--- config.mk ---
export PLATFORM = asap7
export DESIGN_NAME = adc_sequencer
export DESIGN_NICKNAME = d
export VERILOG_FILES = /design/src/rtl/adc_sequencer.sv
export SDC_FILE = /design/constraint.sdc
export NUM_CORES = 1
export LEC_CHECK = 0
export BUFFER_PORTS_ARGS = -buffer_cell BUFx2_ASAP7_75t_R
export CAP_MARGIN = 20
export CORE_MARGIN = 1
export CORE_UTILIZATION = 35
export CORNER = WC
export CTS_CLUSTER_DIAMETER = 50
export DETAILED_ROUTE_END_ITERATION = 10
export PLACE_DENSITY_LB_ADDON = 0.15
export SYNTH_ARGS = -nofsm -noshare
export SYNTH_HDL_FRONTEND = slang
export SYNTH_SLANG_ARGS = --single-unit
export TNS_END_PERCENT = 1
--- constraint.sdc ---
# times in ps, capacitances in fF
create_clock -name clk -period 370 [get_ports clk]
set_input_delay 0 -clock clk [delete_from_list [all_inputs] [get_ports clk]]
set_output_delay 0 -clock clk [all_outputs]
set_load 0.5 [all_outputs]
--- src/rtl/adc_sequencer.sv ---
// adc_sequencer: phase/enable controller for one SAR-style ADC macro.
// Drives the INIT -> SAMP -> (COMP, UPDATE) x Madc -> DONE sequence and
// gathers the serial comparator decisions into an MSB-first raw code.
// The code is then handed to the readout logic over a valid/ready handshake.
// Every output comes straight from a flop, so the ADC clock gates see
// glitch-free phases.
module adc_sequencer #(
    parameter int Madc        = 17,
    parameter int SAMP_CYCLES = 4
) (
    input  logic            clk,
    input  logic            rst,
    input  logic            start,
    input  logic            cont,
    input  logic [5:0]      en_cfg,
    input  logic            comp_out,
    output logic            seq_init,
    output logic            seq_samp,
    output logic            seq_comp,
    output logic            seq_update,
    output logic            en_init,
    output logic            en_samp_p,
    output logic            en_samp_n,
    output logic            en_comp,
    output logic            en_update_p,
    output logic            en_update_n,
    output logic            busy,
    output logic [Madc-1:0] data,
    output logic            data_valid,
    input  logic            data_ready
);

    // Counter widths. Each is at least 1 bit so that degenerate parameter
    // values still elaborate.
    localparam int KW = (Madc > 1) ? $clog2(Madc) : 1;
    localparam int SW = (SAMP_CYCLES > 1) ? $clog2(SAMP_CYCLES) : 1;

    localparam logic [KW-1:0] K_LAST = KW'(Madc - 1);
    localparam logic [SW-1:0] S_LOAD = SW'(SAMP_CYCLES - 1);

    typedef enum logic [2:0] {
        S_IDLE,
        S_INIT,
        S_SAMP,
        S_COMP,
        S_UPDATE,
        S_DONE
    } state_e;

    // The four ADC phase strobes. In any state at most one of them is high.
    typedef struct packed {
        logic init;
        logic samp;
        logic comp;
        logic update;
    } seq_t;

    state_e          state_q,    state_d;
    logic [KW-1:0]   k_q,        k_d;
    logic [SW-1:0]   samp_cnt_q, samp_cnt_d;
    logic [5:0]      en_q,       en_d;
    logic [Madc-1:0] data_q,     data_d;
    seq_t            seq_q,      seq_d;
    logic            busy_q,     busy_d;
    logic            valid_q,    valid_d;

    // Next-state logic, counters, enable latch and bit capture
    always_comb begin
        // NOTE: every signal driven here gets a default first. Without a
        // default, a path that skips an assignment would infer a latch.
        state_d    = state_q;
        k_d        = k_q;
        samp_cnt_d = samp_cnt_q;
        en_d       = en_q;
        data_d     = data_q;

        case (state_q)
            S_IDLE: begin
                k_d    = '0;
                data_d = '0;
                if (start) begin
                    en_d    = en_cfg;
                    state_d = S_INIT;
                end
            end

            S_INIT: begin
                // Back-to-back conversions re-enter here without passing
                // through IDLE, so the bit index is also restarted here.
                k_d        = '0;
                samp_cnt_d = S_LOAD;
                state_d    = S_SAMP;
            end

            S_SAMP: begin
                if (samp_cnt_q == '0) begin
                    state_d = S_COMP;
                end else begin
                    samp_cnt_d = samp_cnt_q - SW'(1);
                end
            end

            S_COMP: begin
                // Decision k lands in bit Madc-1-k, so the first decision
                // ends up as the MSB.
                for (int i = 0; i < Madc; i++) begin
                    if (k_q == KW'(Madc - 1 - i)) begin
                        data_d[i] = comp_out;
                    end
                end
                state_d = S_UPDATE;
            end

            S_UPDATE: begin
                if (k_q == K_LAST) begin
                    state_d = S_DONE;
                end else begin
                    k_d     = k_q + KW'(1);
                    state_d = S_COMP;
                end
            end

            S_DONE: begin
                // Hold the result until the consumer takes it. In continuous
                // mode the old code stays visible and is overwritten bit by
                // bit during the next conversion.
                if (valid_q && data_ready) begin
                    state_d = cont ? S_INIT : S_IDLE;
                end
            end

            default: begin
                state_d = S_IDLE;
            end
        endcase
    end

    // Registered outputs, decoded from the state about to be entered so
    // that they line up with state_q
    always_comb begin
        seq_d        = '0;
        seq_d.init   = (state_d == S_INIT);
        seq_d.samp   = (state_d == S_SAMP);
        seq_d.comp   = (state_d == S_COMP);
        seq_d.update = (state_d == S_UPDATE);
        busy_d       = (state_d != S_IDLE);
        valid_d      = (state_d == S_DONE);
    end

    // State and output registers with asynchronous active-high reset
    always_ff @(posedge clk or posedge rst) begin
        if (rst) begin
            state_q    <= S_IDLE;
            k_q        <= '0;
            samp_cnt_q <= '0;
            en_q       <= '0;
            // NOTE: data is a plain register, not a memory array, so it can
            // be reset along with everything else at no real cost.
            data_q     <= '0;
            seq_q      <= '0;
            busy_q     <= 1'b0;
            valid_q    <= 1'b0;
        end else begin
            // NOTE: non-blocking assignments here, so every flop samples the
            // pre-edge value of every other flop.
            state_q    <= state_d;
            k_q        <= k_d;
            samp_cnt_q <= samp_cnt_d;
            en_q       <= en_d;
            data_q     <= data_d;
            seq_q      <= seq_d;
            busy_q     <= busy_d;
            valid_q    <= valid_d;
        end
    end

    // en_cfg bit order: {update_n, update_p, comp, samp_n, samp_p, init}
    assign en_init     = en_q[0];
    assign en_samp_p   = en_q[1];
    assign en_samp_n   = en_q[2];
    assign en_comp     = en_q[3];
    assign en_update_p = en_q[4];
    assign en_update_n = en_q[5];

    assign seq_init    = seq_q.init;
    assign seq_samp    = seq_q.samp;
    assign seq_comp    = seq_q.comp;
    assign seq_update  = seq_q.update;

    assign busy        = busy_q;
    assign data        = data_q;
    assign data_valid  = valid_q;

endmodule

## Word-level counts from Yosys, hierarchy flattened

Cells that the tools add are included.
W data, S select, Z words.

- Mux-type cells: 28
- Eq/ne operators: 45
- Reductions and logical operators: 29
- Add/sub/neg operators: 2

Operator list:

| cell | count |
|---|---|
| $eq A5 B4 Y1 const B | 8 |
| $reduce_and A2 Y1 | 20 |
| $ne A2 B2 Y1 const B | 19 |
| $pmux W17 S2 | 1 |
| $eq A5 B3 Y1 const B | 4 |
| $mux W1 | 18 |
| $pmux W3 S6 | 1 |
| $eq A3 B2 Y1 const B | 4 |
| $eq A3 B3 Y1 const B | 4 |
| $mux W3 | 4 |
| $eq A5 B2 Y1 const B | 2 |
| $pmux W5 S2 | 1 |
| $eq A3 B1 Y1 const B | 2 |
| $reduce_bool A2 Y1 | 3 |
| $add A5 B1 Y5 const B | 1 |
| $eq A5 B1 Y1 const B | 1 |
| $eq A5 B5 Y1 const B | 1 |
| $logic_not A5 Y1 | 1 |
| $mux W5 | 1 |
| $pmux W2 S2 | 1 |
| $logic_not A3 Y1 | 1 |
| $reduce_bool A3 Y1 | 1 |
| $logic_not A2 Y1 | 1 |
| $mux W2 | 1 |
| other kinds (3) | 3 |

- Flip-flop bits (word level): 39
- Bits of input ports: 12
- Output and inout port bits: 29

## Logic depth before layout (Yosys ltp)

Gate-level depths: netlist of the first run.

- Word-level depth: 4
- Mapped depth: 7
- Mapped depth without buffers: 4

## Worst setup path after synthesis of the first run

Ideal clock, no wire load.

- Kind: reg-to-reg
- Start: register state_q[0]
- End: register seq_q, in the netlist seq_comp
- Path slack: -26.6 ps
- Stages on the path, launching flop included: 7
- Library setup time: 10.6 ps
- Buffers on the path: 3
- Period minus slack after synthesis: 396.6 ps
- Arrival time: 386.0 ps
- Cell sequence: DFFASRHQNx1 > BUFx2 > AND4x1 > OR4x1 > BUFx6f > OA211x2 > BUFx6f

RTL lines:

| item | RTL line | text |
|---|---|---|
| start: declaration | 58 | `state_e state_q, state_d;` |
| start signal: assignment | 166 | `state_q <= state_d;` |
| end signal: assignment | 171 | `seq_q <= seq_d;` |
| end: declaration | 63 | `seq_t seq_q, seq_d;` |

## Worst setup path after layout of the first run

- Start: register state_q[1]
- End: register seq_q, in the netlist seq_comp

- Longest elaborated chain between the ends: 3
- Elaborated cells on any way between the ends: 11
- Classes of those cells: 6 x eq/ne; 4 x mux; 1 x reduce/logical

RTL lines:

| item | RTL line | text |
|---|---|---|
| $eq A3 B3 Y1, or another cell as far along | 77 | `case (state_q)` |
| $pmux W3 S6 (*) | 77 |  |
| $eq A3 B2 Y1 (*) | 144 | `seq_d.comp = (state_d == S_COMP);` |

Mark *: on every way between the ends. The rest lies on a longest branch, timed or not.
A chain may end at the register's enable or synchronous reset.

==> results of run 1 <==
==> routing by layer <==
metal,vias to the layer above,routed length (um)
M1,903,-
M2,1186,245
M3,94,280
M4,33,33
M5,0,25
M6,0,0
M7,-,0
==> cell usage in the layout, fill, tap and decap left out, drive strengths merged, types with 6 or more instances in the layout <==
cell type / n
BUF: 82
AND3: 12
INV: 43
NAND2: 6
AOI211: 18
OR2: 8
DFFASRHQN: 39
AND2: 15
AO21: 33
OA21: 7
TIEHI: 39
==> final cells by class <==
type	instances	area share, %
Clock inverter	1	0.181
Clock buffer	7	1.84
Tie cell	39	4.23
Timing Repair Buffer	75	14.0
Inverter	42	4.73
Multi-Input combinational cell	124	33.5
Sequential cell	39	36.6
Tap cell	68	4.91
==> final timing paths <==
kind,endpoint,from
min in group asynchronous,data[9]$_DFFE_PP0P_,rst
min reg2reg,samp_cnt_q[1]$_DFFE_PP0P_,samp_cnt_q[1]$_DFFE_PP0P_
max in group asynchronous,data[3]$_DFFE_PP0P_,rst
max,seq_comp$_DFF_PP0_,state_q[1]$_DFF_PP0_
min,data[10]$_DFFE_PP0P_,comp_out
max reg2reg,seq_comp$_DFF_PP0_,state_q[1]$_DFF_PP0_
==> stage by stage <==
| step | worst slack, ps | instances |
|---|---|---|
| after global routing | -18.4 | 395 |
| after detailed placement | 2.56 | 366 |
| after global placement | 0.560 | 366 |
| final | -5.74 | 395 |
| after CTS | -6.34 | 395 |
| after floorplan | -24.0 | 260 |
==> cells by family (layout without fill, tap and decap cells) <==
family	count (synthesis)	in the layout
AND/OR/NAND/NOR	58	58
buffers and inverters	58	125
AO/OA/AOI/OAI	63	63
XOR/XNOR	3	3
other	1	39
flip-flops	39	39
==> registers in the layout, summed over array words and instances, names as in the netlist, 2 cells and up <==
register	cells
samp_cnt_q	2
k_q	5
state_q	3
en_q	6
data	17
==> critical path: cells and delay by family (launching register included) <==
kind	cells	cell delay (ps)
AO/OA/AOI/OAI	2	134
buffers and inverters	1	58
flip-flops	1	103
AND/OR/NAND/NOR	1	75
==> report_power, final <==
part | leakage, nW | switching [mW] | internal, mW | total [mW]
Clock | 13.3 | 0.0320 | 0.0277 | 0.0597
Combinational | 315 | 0.108 | 0.109 | 0.217
Sequential | 80.7 | 0.0176 | 0.122 | 0.140
Total | 409 | 0.158 | 0.259 | 0.417
==> what timing repair did <==
item                                    4_1_cts  5_1_grt
endpoints found under the setup margin       18       22
pin swaps                                     1        0
resized for setup                             2        3
cloned                                        0        0
hold buffers                                 21        0
endpoints found under the hold margin        19        0
==> impl_metrics.yaml, run 1 <==
critical_path:
  critPathMaxFanout: 10
  crit_type: "reg2reg"
  reg2reg_depth: 4
  critPathRequiredTime_ps: 446
  max_stage_delay_ps: 103
  r2r_setup_slack_ps: -6
  endpoint_kind: "register"
  cpMaxStageDelayCell: "DFFASRHQNx1"
  critPathArrivalTime_ps: 452
  path_cells: "BUFx2 -> OA211x2 -> OR4x1 -> OA211x2"
  cpMostUsedCell: "OA211x2"
  cp-start-kind: "register"
cts:
  cts_setup_buffers: 0
  cts-buffers-inserted: 5
  cts_num_sinks: 39
  clk-insertion-delay-late_ps: 80
  clk_pin_slew_ps: 57
  cts_buffer_depth: 2
  h-tree-depth: 2
  cts-root-buf: "BUFx2"
  cts_tree: "done"
synth:
  ys_warn_count: 1
  synthCells: 222
  synth_area_sq_um: 31.4
  synth_top_area_cell: "DFFASRHQNx1"
  synth_xor_area_share_pct: 1.53
  synth_top_area_share_pct: 47.0
  synth-seq-cells: 39
  yosys.area_share.simple_pct: 17.3
  synth_adder_area_share_pct: 0
  yosysUniqueCellTypes: 26
  synth_compound_area_share_pct: 23.4
  ys_async_sr_fraction_pct: 100
  synth.area.top_cells: "DFFASRHQNx1, AOI211x1, AO21x1"
  ys.flop_type: "DFFASRHQNx1"
  ys_top_cells_by_count: "INVx1, DFFASRHQNx1, AO21x1"
  yosysMostFrequentCell: "INVx1"
  syn_avg_cell_area_sq_um: 0.142
  synth_comb_area_leader: "compound AO/OA/AOI/OAI gates"
  ys_seq_area_share_pct: 47.0
timing:
  fin_setup_tns_ps: -22.5
  finalHoldViolCount: 0
  slew_violations: 0
  fmax_mhz: 2660
  tightest_slew_ps: 121
  fin_skew_ps: 8.42
  setup_viol: 7
  rsz0062_at_grt: "yes"
  fin_crit_sh_pct: 102
  final.setup.worst_slack_ps: -5.74
  holdWs_ps: 5.41
  post-route-min-period_ps: 376
  relSlewSlack_pct: 62.1
global_routing:
  grt_use_m4_pct: 1.41
  overflow: 0
  grt_pass1_vias: 2195
  grt_max_degree: 27
  grt_pass1_wl_um: 1020
  top_usage_layer: "M2"
  grt_usage_pct: 5.80
  m3_usage_pct: 11.2
  grt_util_m2_pct: 13.9
floorplanning:
  die_area_sq_um: 132
  die_h_um: 11.5
  core_sq_um: 86.8
  fp.dieW_um: 11.5
  fp-row-count: 34
  io_pins: 41
  initial_utilization_pct: 36.2
hold_path:
  hp-class: "in2reg"
  holdPathStages: 3
detailed_routing:
  drt-initial-drc-count: 59
  firstDrtPassIters: 3
  post-route-drc-count: 0
  avgViaCountPerCell: 5.61
  drtAntennaViolNets: 0
  num_vias: 2216
  routed_wirelength_um: 584
  wl_per_cell_um: 1.48
final_layout:
  syn2layout_area_growth_pct: 28.4
  nFillCells: 497
  design_area_sq_um: 40.4
  multi_input_area_sq_um: 13.5
  fin_util_pct: 46.5
  diodes: 0
  drive_gt1_share_pct: 38.2
  fin_nets: 338
  seq_area_sq_um: 14.8
place:
  dpl_cell_area_sq_um: 37.8
  dp_hpwl_um: 429
  port_buffers: 40
  place_congestion: 0.519
pwr:
  vdd_ir_drop_max_mv: 2.79
  total_power_mw: 0.417
  p_per_area_nw_per_um2: 10300
  p_leak_nw: 409
status:
  violations: "negative setup slack"
  outcome: "complete, but fails checks"
run:
  timing.max_cap.violations: 0
Power figures use the tool's default switching activity.
==> run 2, diff against run 1 <==
Settings changed: CORE_UTILIZATION 35 to 51, CTS_CLUSTER_DIAMETER 50 to 10.
==> run 2 against run 1 <==
The flow now finishes without violations. Clock-buffer cell count is the same. Global-route usage increased by 1.8 points. Largest power group unchanged. Non-clock buffer count down 4. Flip-flop and latch count is the same. Clock skew grew 0.051 ps. Via count up 1.7%. Critical path type unchanged. Highest routed layer unchanged. Largest cell class unchanged.
==> impl_metrics.yaml, run 2 (synthesis gave the netlist of run 1 again) <==
critical_path:
  critPathMaxFanout: 19
  critPathRequiredTime_ps: 453
  crit_type: "reg2reg"
  cp-start-kind: "register"
  critPathArrivalTime_ps: 446
  reg2reg_depth: 5
  endpoint_kind: "register"
floorplanning:
  fp-row-count: 28
  die_h_um: 9.85
  core_sq_um: 58.8
  initial_utilization_pct: 53.5
  io_pins: 41
  fp.dieW_um: 9.85
  die_area_sq_um: 97.0
final_layout:
  nFillCells: 331
  syn2layout_area_growth_pct: 27.7
  layout_common_cells: "BUFx2, INVx1, DFFASRHQNx1, TIEHIx1, AO21x1"
  mostFrequentLayoutCell: "BUFx2"
  drive_gt1_share_pct: 37.8
  largest_register_ffs: 17
  fin_nets: 334
  design_area_sq_um: 40.2
  multi_input_area_sq_um: 13.9
  diodes: 0
  seq_area_sq_um: 14.8
cts:
  cts-buffers-inserted: 5
  clk-insertion-delay-late_ps: 79
  h-tree-depth: 2
  cts_tree: "done"
  cts_setup_buffers: 0
  cts_num_sinks: 39
  clk_pin_slew_ps: 57
  cts-root-buf: "BUFx2"
  cts_buffer_depth: 2
status:
  outcome: "finished, final reports clean"
place:
  dp_slack_ps: 8.95
  dpl_cell_area_sq_um: 37.2
  port_buffers: 40
  dp_hpwl_um: 412
  place_congestion: 0.521
global_routing:
  grt_usage_pct: 7.62
  grt_pass1_wl_um: 956
  grt_pass1_vias: 2071
  grt_max_degree: 40
  overflow: 0
detailed_routing:
  routed_wirelength_um: 590
  post-route-drc-count: 0
  drtAntennaViolNets: 0
  drt-initial-drc-count: 68
  wl_m2_um: 220
  m3_length_um: 297
  num_vias: 2254
  firstDrtPassIters: 3
  wl_per_cell_um: 1.56
  wl_m4_um: 41
  avgViaCountPerCell: 5.95
timing:
  finalHoldViolCount: 0
  setup_viol: 0
  slew_violations: 0
  fin_crit_sh_pct: 98.1
  tightest_slew_ps: 259
  relSlewSlack_pct: 19.0
  post-route-min-period_ps: 363
  fin_setup_tns_ps: 0
  fin_skew_ps: 8.47
  fmax_mhz: 2760
  final.setup.worst_slack_ps: 7.11
pwr:
  p_per_area_nw_per_um2: 10400
  p_leak_nw: 409
  vdd_ir_drop_max_mv: 3.37
run:
  timing.max_cap.violations: 0
hold_path:
  hp-class: "in2async"
run 2: power breakdown:
part,total [mW],internal [mW],switching (mW)
clock,0.0590,0.0277,0.0313
sequential,0.141,0.122,0.0183
combinational,0.220,0.109,0.111
total,0.420,0.259,0.161
run 2: final cells by class:
type | count | share of cell area, %
flip-flops and latches | 39 | 36.8
multi-input cells | 124 | 34.6
repair buffers | 71 | 13.5
inverters | 42 | 4.76
tie cells | 39 | 4.25
well taps | 56 | 4.07
clock buffers | 7 | 1.85
clock inverters | 1 | 0.182
run 2: final timing paths:
path                                            from                         to  slack, ps
min in group clk                               start       state_q[0]$_DFF_PP0_         10
hold / removal                                   rst        en_q[2]$_DFFE_PP0P_          4
setup / recovery                state_q[2]$_DFF_PP0_         seq_comp$_DFF_PP0_          7
hold reg to reg            samp_cnt_q[1]$_DFFE_PP0P_  samp_cnt_q[1]$_DFFE_PP0P_         94
setup reg to reg                state_q[2]$_DFF_PP0_         seq_comp$_DFF_PP0_          7
max in group asynchronous                        rst       state_q[0]$_DFF_PP0_        304
run 2: per-layer routing:
layer | GRT usage (%) | part of all wire (%) | vias up
M3 | 15.1 | 50 | 118
M4 | 2.08 | 6.9 | 31
M1 | - | - | 895
M2 | 16.8 | 37 | 1210
M7 | 0 | 0 | -
M6 | 0 | 0 | 0
M5 | 3.21 | 5.3 | 0
run 2: worst max-delay path, cell delays in order, from the launching register on:
cell and delay, ps:
DFFASRHQNx1 97, BUFx6f 46, INVx5 20, OA211x2 60, OR4x1 74, OA211x2 65
run 2: stage by stage:
step / std cells / power [mW] / util [%] / hold slack, ps
final: 379 / 0.420 / 68.3 / 4.31
after global routing: 379 / 0.438 / 68.3 / 3.23
after CTS: 378 / 0.415 / 67.0 / 4.00
after detailed placement: 351 / 0.355 / 63.3 / 40.7
after global placement: 351 / 0.352 / 63.3 / 40.3
after floorplan: 260 / 0.318 / - / 14.8
run 2: timing repair:
action                                 in CTS  in global routing
resized for setup                           0                  8
hold buffers                               19                  1
setup endpoints to repair                   0                 26
endpoints found under the hold margin      45                 17
==> run 3, diff against run 2 <==
Settings changed: CORE_UTILIZATION 51 to 52, CTS_BUF_LIST set to BUFx8_ASAP7_75t_R.
==> run 3 against run 2 <==
The run now ends with negative hold slack unresolved. Power is 2.5% higher. Utilization down 0.17 points. Critical path type unchanged. Clock skew down 4.6 ps. Wire length down 4.1%. Final cell count is 2.1% lower. Combinational power hardly changed. Global-route usage rose by 0.052 points. Highest routed layer unchanged. Flip-flop and latch count unchanged. First-iteration DRC count decreased by 35%. Setup slack got worse by 2.2 ps.
==> impl_metrics.yaml, run 3 (synthesis gave the netlist of run 1 again) <==
final_layout:
  layout_common_cells: "BUFx2, DFFASRHQNx1, TIEHIx1"
  fin_nets: 326
  design_area_sq_um: 39.8
  diodes: 0
  fin_util_pct: 68.1
  mostFrequentLayoutCell: "BUFx2"
  drive_gt1_share_pct: 36.8
  syn2layout_area_growth_pct: 26.5
  largest_register_ffs: 17
pwr:
  power.switching_mw: 0.161
  pwr-share-clk_pct: 16.4
  p_int_mw: 0.269
  vdd_ir_drop_max_mv: 2.98
  p_per_area_nw_per_um2: 10800
  swShare_pct: 37.3
  p_leak_nw: 405
  combPwrFrac_pct: 50.6
  seq_power_share_pct: 32.9
status:
  outcome: "complete, but fails checks"
  violations: "negative hold slack"
timing:
  fin_crit_sh_pct: 98.7
  tightest_slew_ps: 259
  relSlewSlack_pct: 19.2
  finalHoldViolCount: 1
  slew_violations: 0
  rsz0062_at_grt: "yes"
  fin_skew_ps: 3.87
  setup_viol: 0
  post-route-min-period_ps: 365
  fmax_mhz: 2740
  holdWs_ps: -0.0185
critical_path:
  crit_type: "reg2reg"
  path_buf_inv: 2
  critPathMaxFanout: 5
  path_cells: "INVx1 -> BUFx2 -> AND5x1 -> XNOR2x2 -> AND2x2"
  critPathArrivalTime_ps: 404
  critPathTopFamily: "flip-flops"
  cpMaxStageDelayCell: "DFFASRHQNx1"
  critPathRequiredTime_ps: 409
  max_stage_delay_ps: 121
  endpoint_kind: "register"
  cp-start-kind: "register"
cts:
  cts_buffer_depth: 2
  clk_pin_slew_ps: 24
  cts-root-buf: "BUFx8"
  clk-insertion-delay-late_ps: 68
  h-tree-depth: 2
  cts_num_sinks: 39
  cts_tree: "done"
  cts_setup_buffers: 0
  cts-buffers-inserted: 5
run:
  timing.max_cap.violations: 0
detailed_routing:
  drtAntennaViolNets: 0
  num_vias: 2233
  wl_per_cell_um: 1.53
  drt-initial-drc-count: 44
  avgViaCountPerCell: 6.02
  routed_wirelength_um: 566
  firstDrtPassIters: 3
  post-route-drc-count: 0
global_routing:
  overflow: 0
  grt_max_degree: 40
  grt_pass1_vias: 2133
  grt_pass1_wl_um: 966
  grt_usage_pct: 7.67
place:
  dp_hpwl_um: 407
  port_buffers: 40
  dpl_cell_area_sq_um: 37.2
  place_congestion: 0.518
floorplanning:
  initial_utilization_pct: 53.8
  io_pins: 41
  die_area_sq_um: 95.6
  fp.dieW_um: 9.78
  fp-row-count: 28
  core_sq_um: 58.4
  die_h_um: 9.78
hold_path:
  hp-class: "in2async"
==> run 3: final timing paths <==
path	from	end	slack, ps	depth (start not counted)
worst max-delay path	k_q[2]$_DFFE_PP0P_	k_q[3]$_DFFE_PP0P_	5	5
worst min-delay path	rst	seq_update$_DFF_PP0_	-0.02	2
worst max register to register	k_q[2]$_DFFE_PP0P_	k_q[3]$_DFFE_PP0P_	5	5
worst min register to register	samp_cnt_q[1]$_DFFE_PP0P_	samp_cnt_q[1]$_DFFE_PP0P_	95	1
max in group asynchronous	rst	data[2]$_DFFE_PP0P_	320	2
min in group clk	en_cfg[0]	en_q[0]$_DFFE_PP0P_	18	4
==> run 3: layout make-up <==
cell class | count | area (sq um)
clock buffers | 5 | 0.875
tie cells | 39 | 1.71
well taps | 56 | 1.63
fillers | 333 | 18.6
inverters | 42 | 1.94
repair buffers | 63 | 4.83
flip-flops and latches | 39 | 14.8
clock inverters | 3 | 0.175
multi-input cells | 124 | 13.8
==> run 3: metrics by stage <==
stage | TNS [ps] | power, mW | cells | worst slack (ps)
2_1_floorplan | -162 | 0.318 | 260 | -24.0
3_3_place_gp | 0 | 0.352 | 351 | 5.07
3_5_place_dp | 0 | 0.354 | 351 | 1.79
4_1_cts | 0 | 0.427 | 371 | 0.875
5_1_grt | -7.73 | 0.448 | 371 | -3.46
6_report | 0 | 0.430 | 371 | 4.87
==> run 3: layer usage <==
layer	track usage, %	routed length, um	vias to the layer above
M1	-	-	879
M2	17.6	220	1213
M5	3.10	25	0
M7	0	0	-
M3	14.6	276	113
M6	0	0	0
M4	2.47	42	28
==> run 3: power groups by stage <==
stage / clock [mW] / combinational (mW) / sequential [mW]
after floorplan: 0 / 0.176 / 0.142
after global placement: 0 / 0.210 / 0.142
after detailed placement: 0 / 0.212 / 0.143
after CTS: 0.0712 / 0.214 / 0.141
after global routing: 0.0742 / 0.230 / 0.144
final: 0.0707 / 0.218 / 0.142
==> run 3: what timing repair did <==
| action | CTS | global route |
|---|---|---|
| gates resized for setup | 1 | 8 |
| hold endpoints to repair | 6 | 0 |
| cloned | 0 | 0 |
| endpoints found under the setup margin | 1 | 21 |
| hold buffers | 12 | 0 |
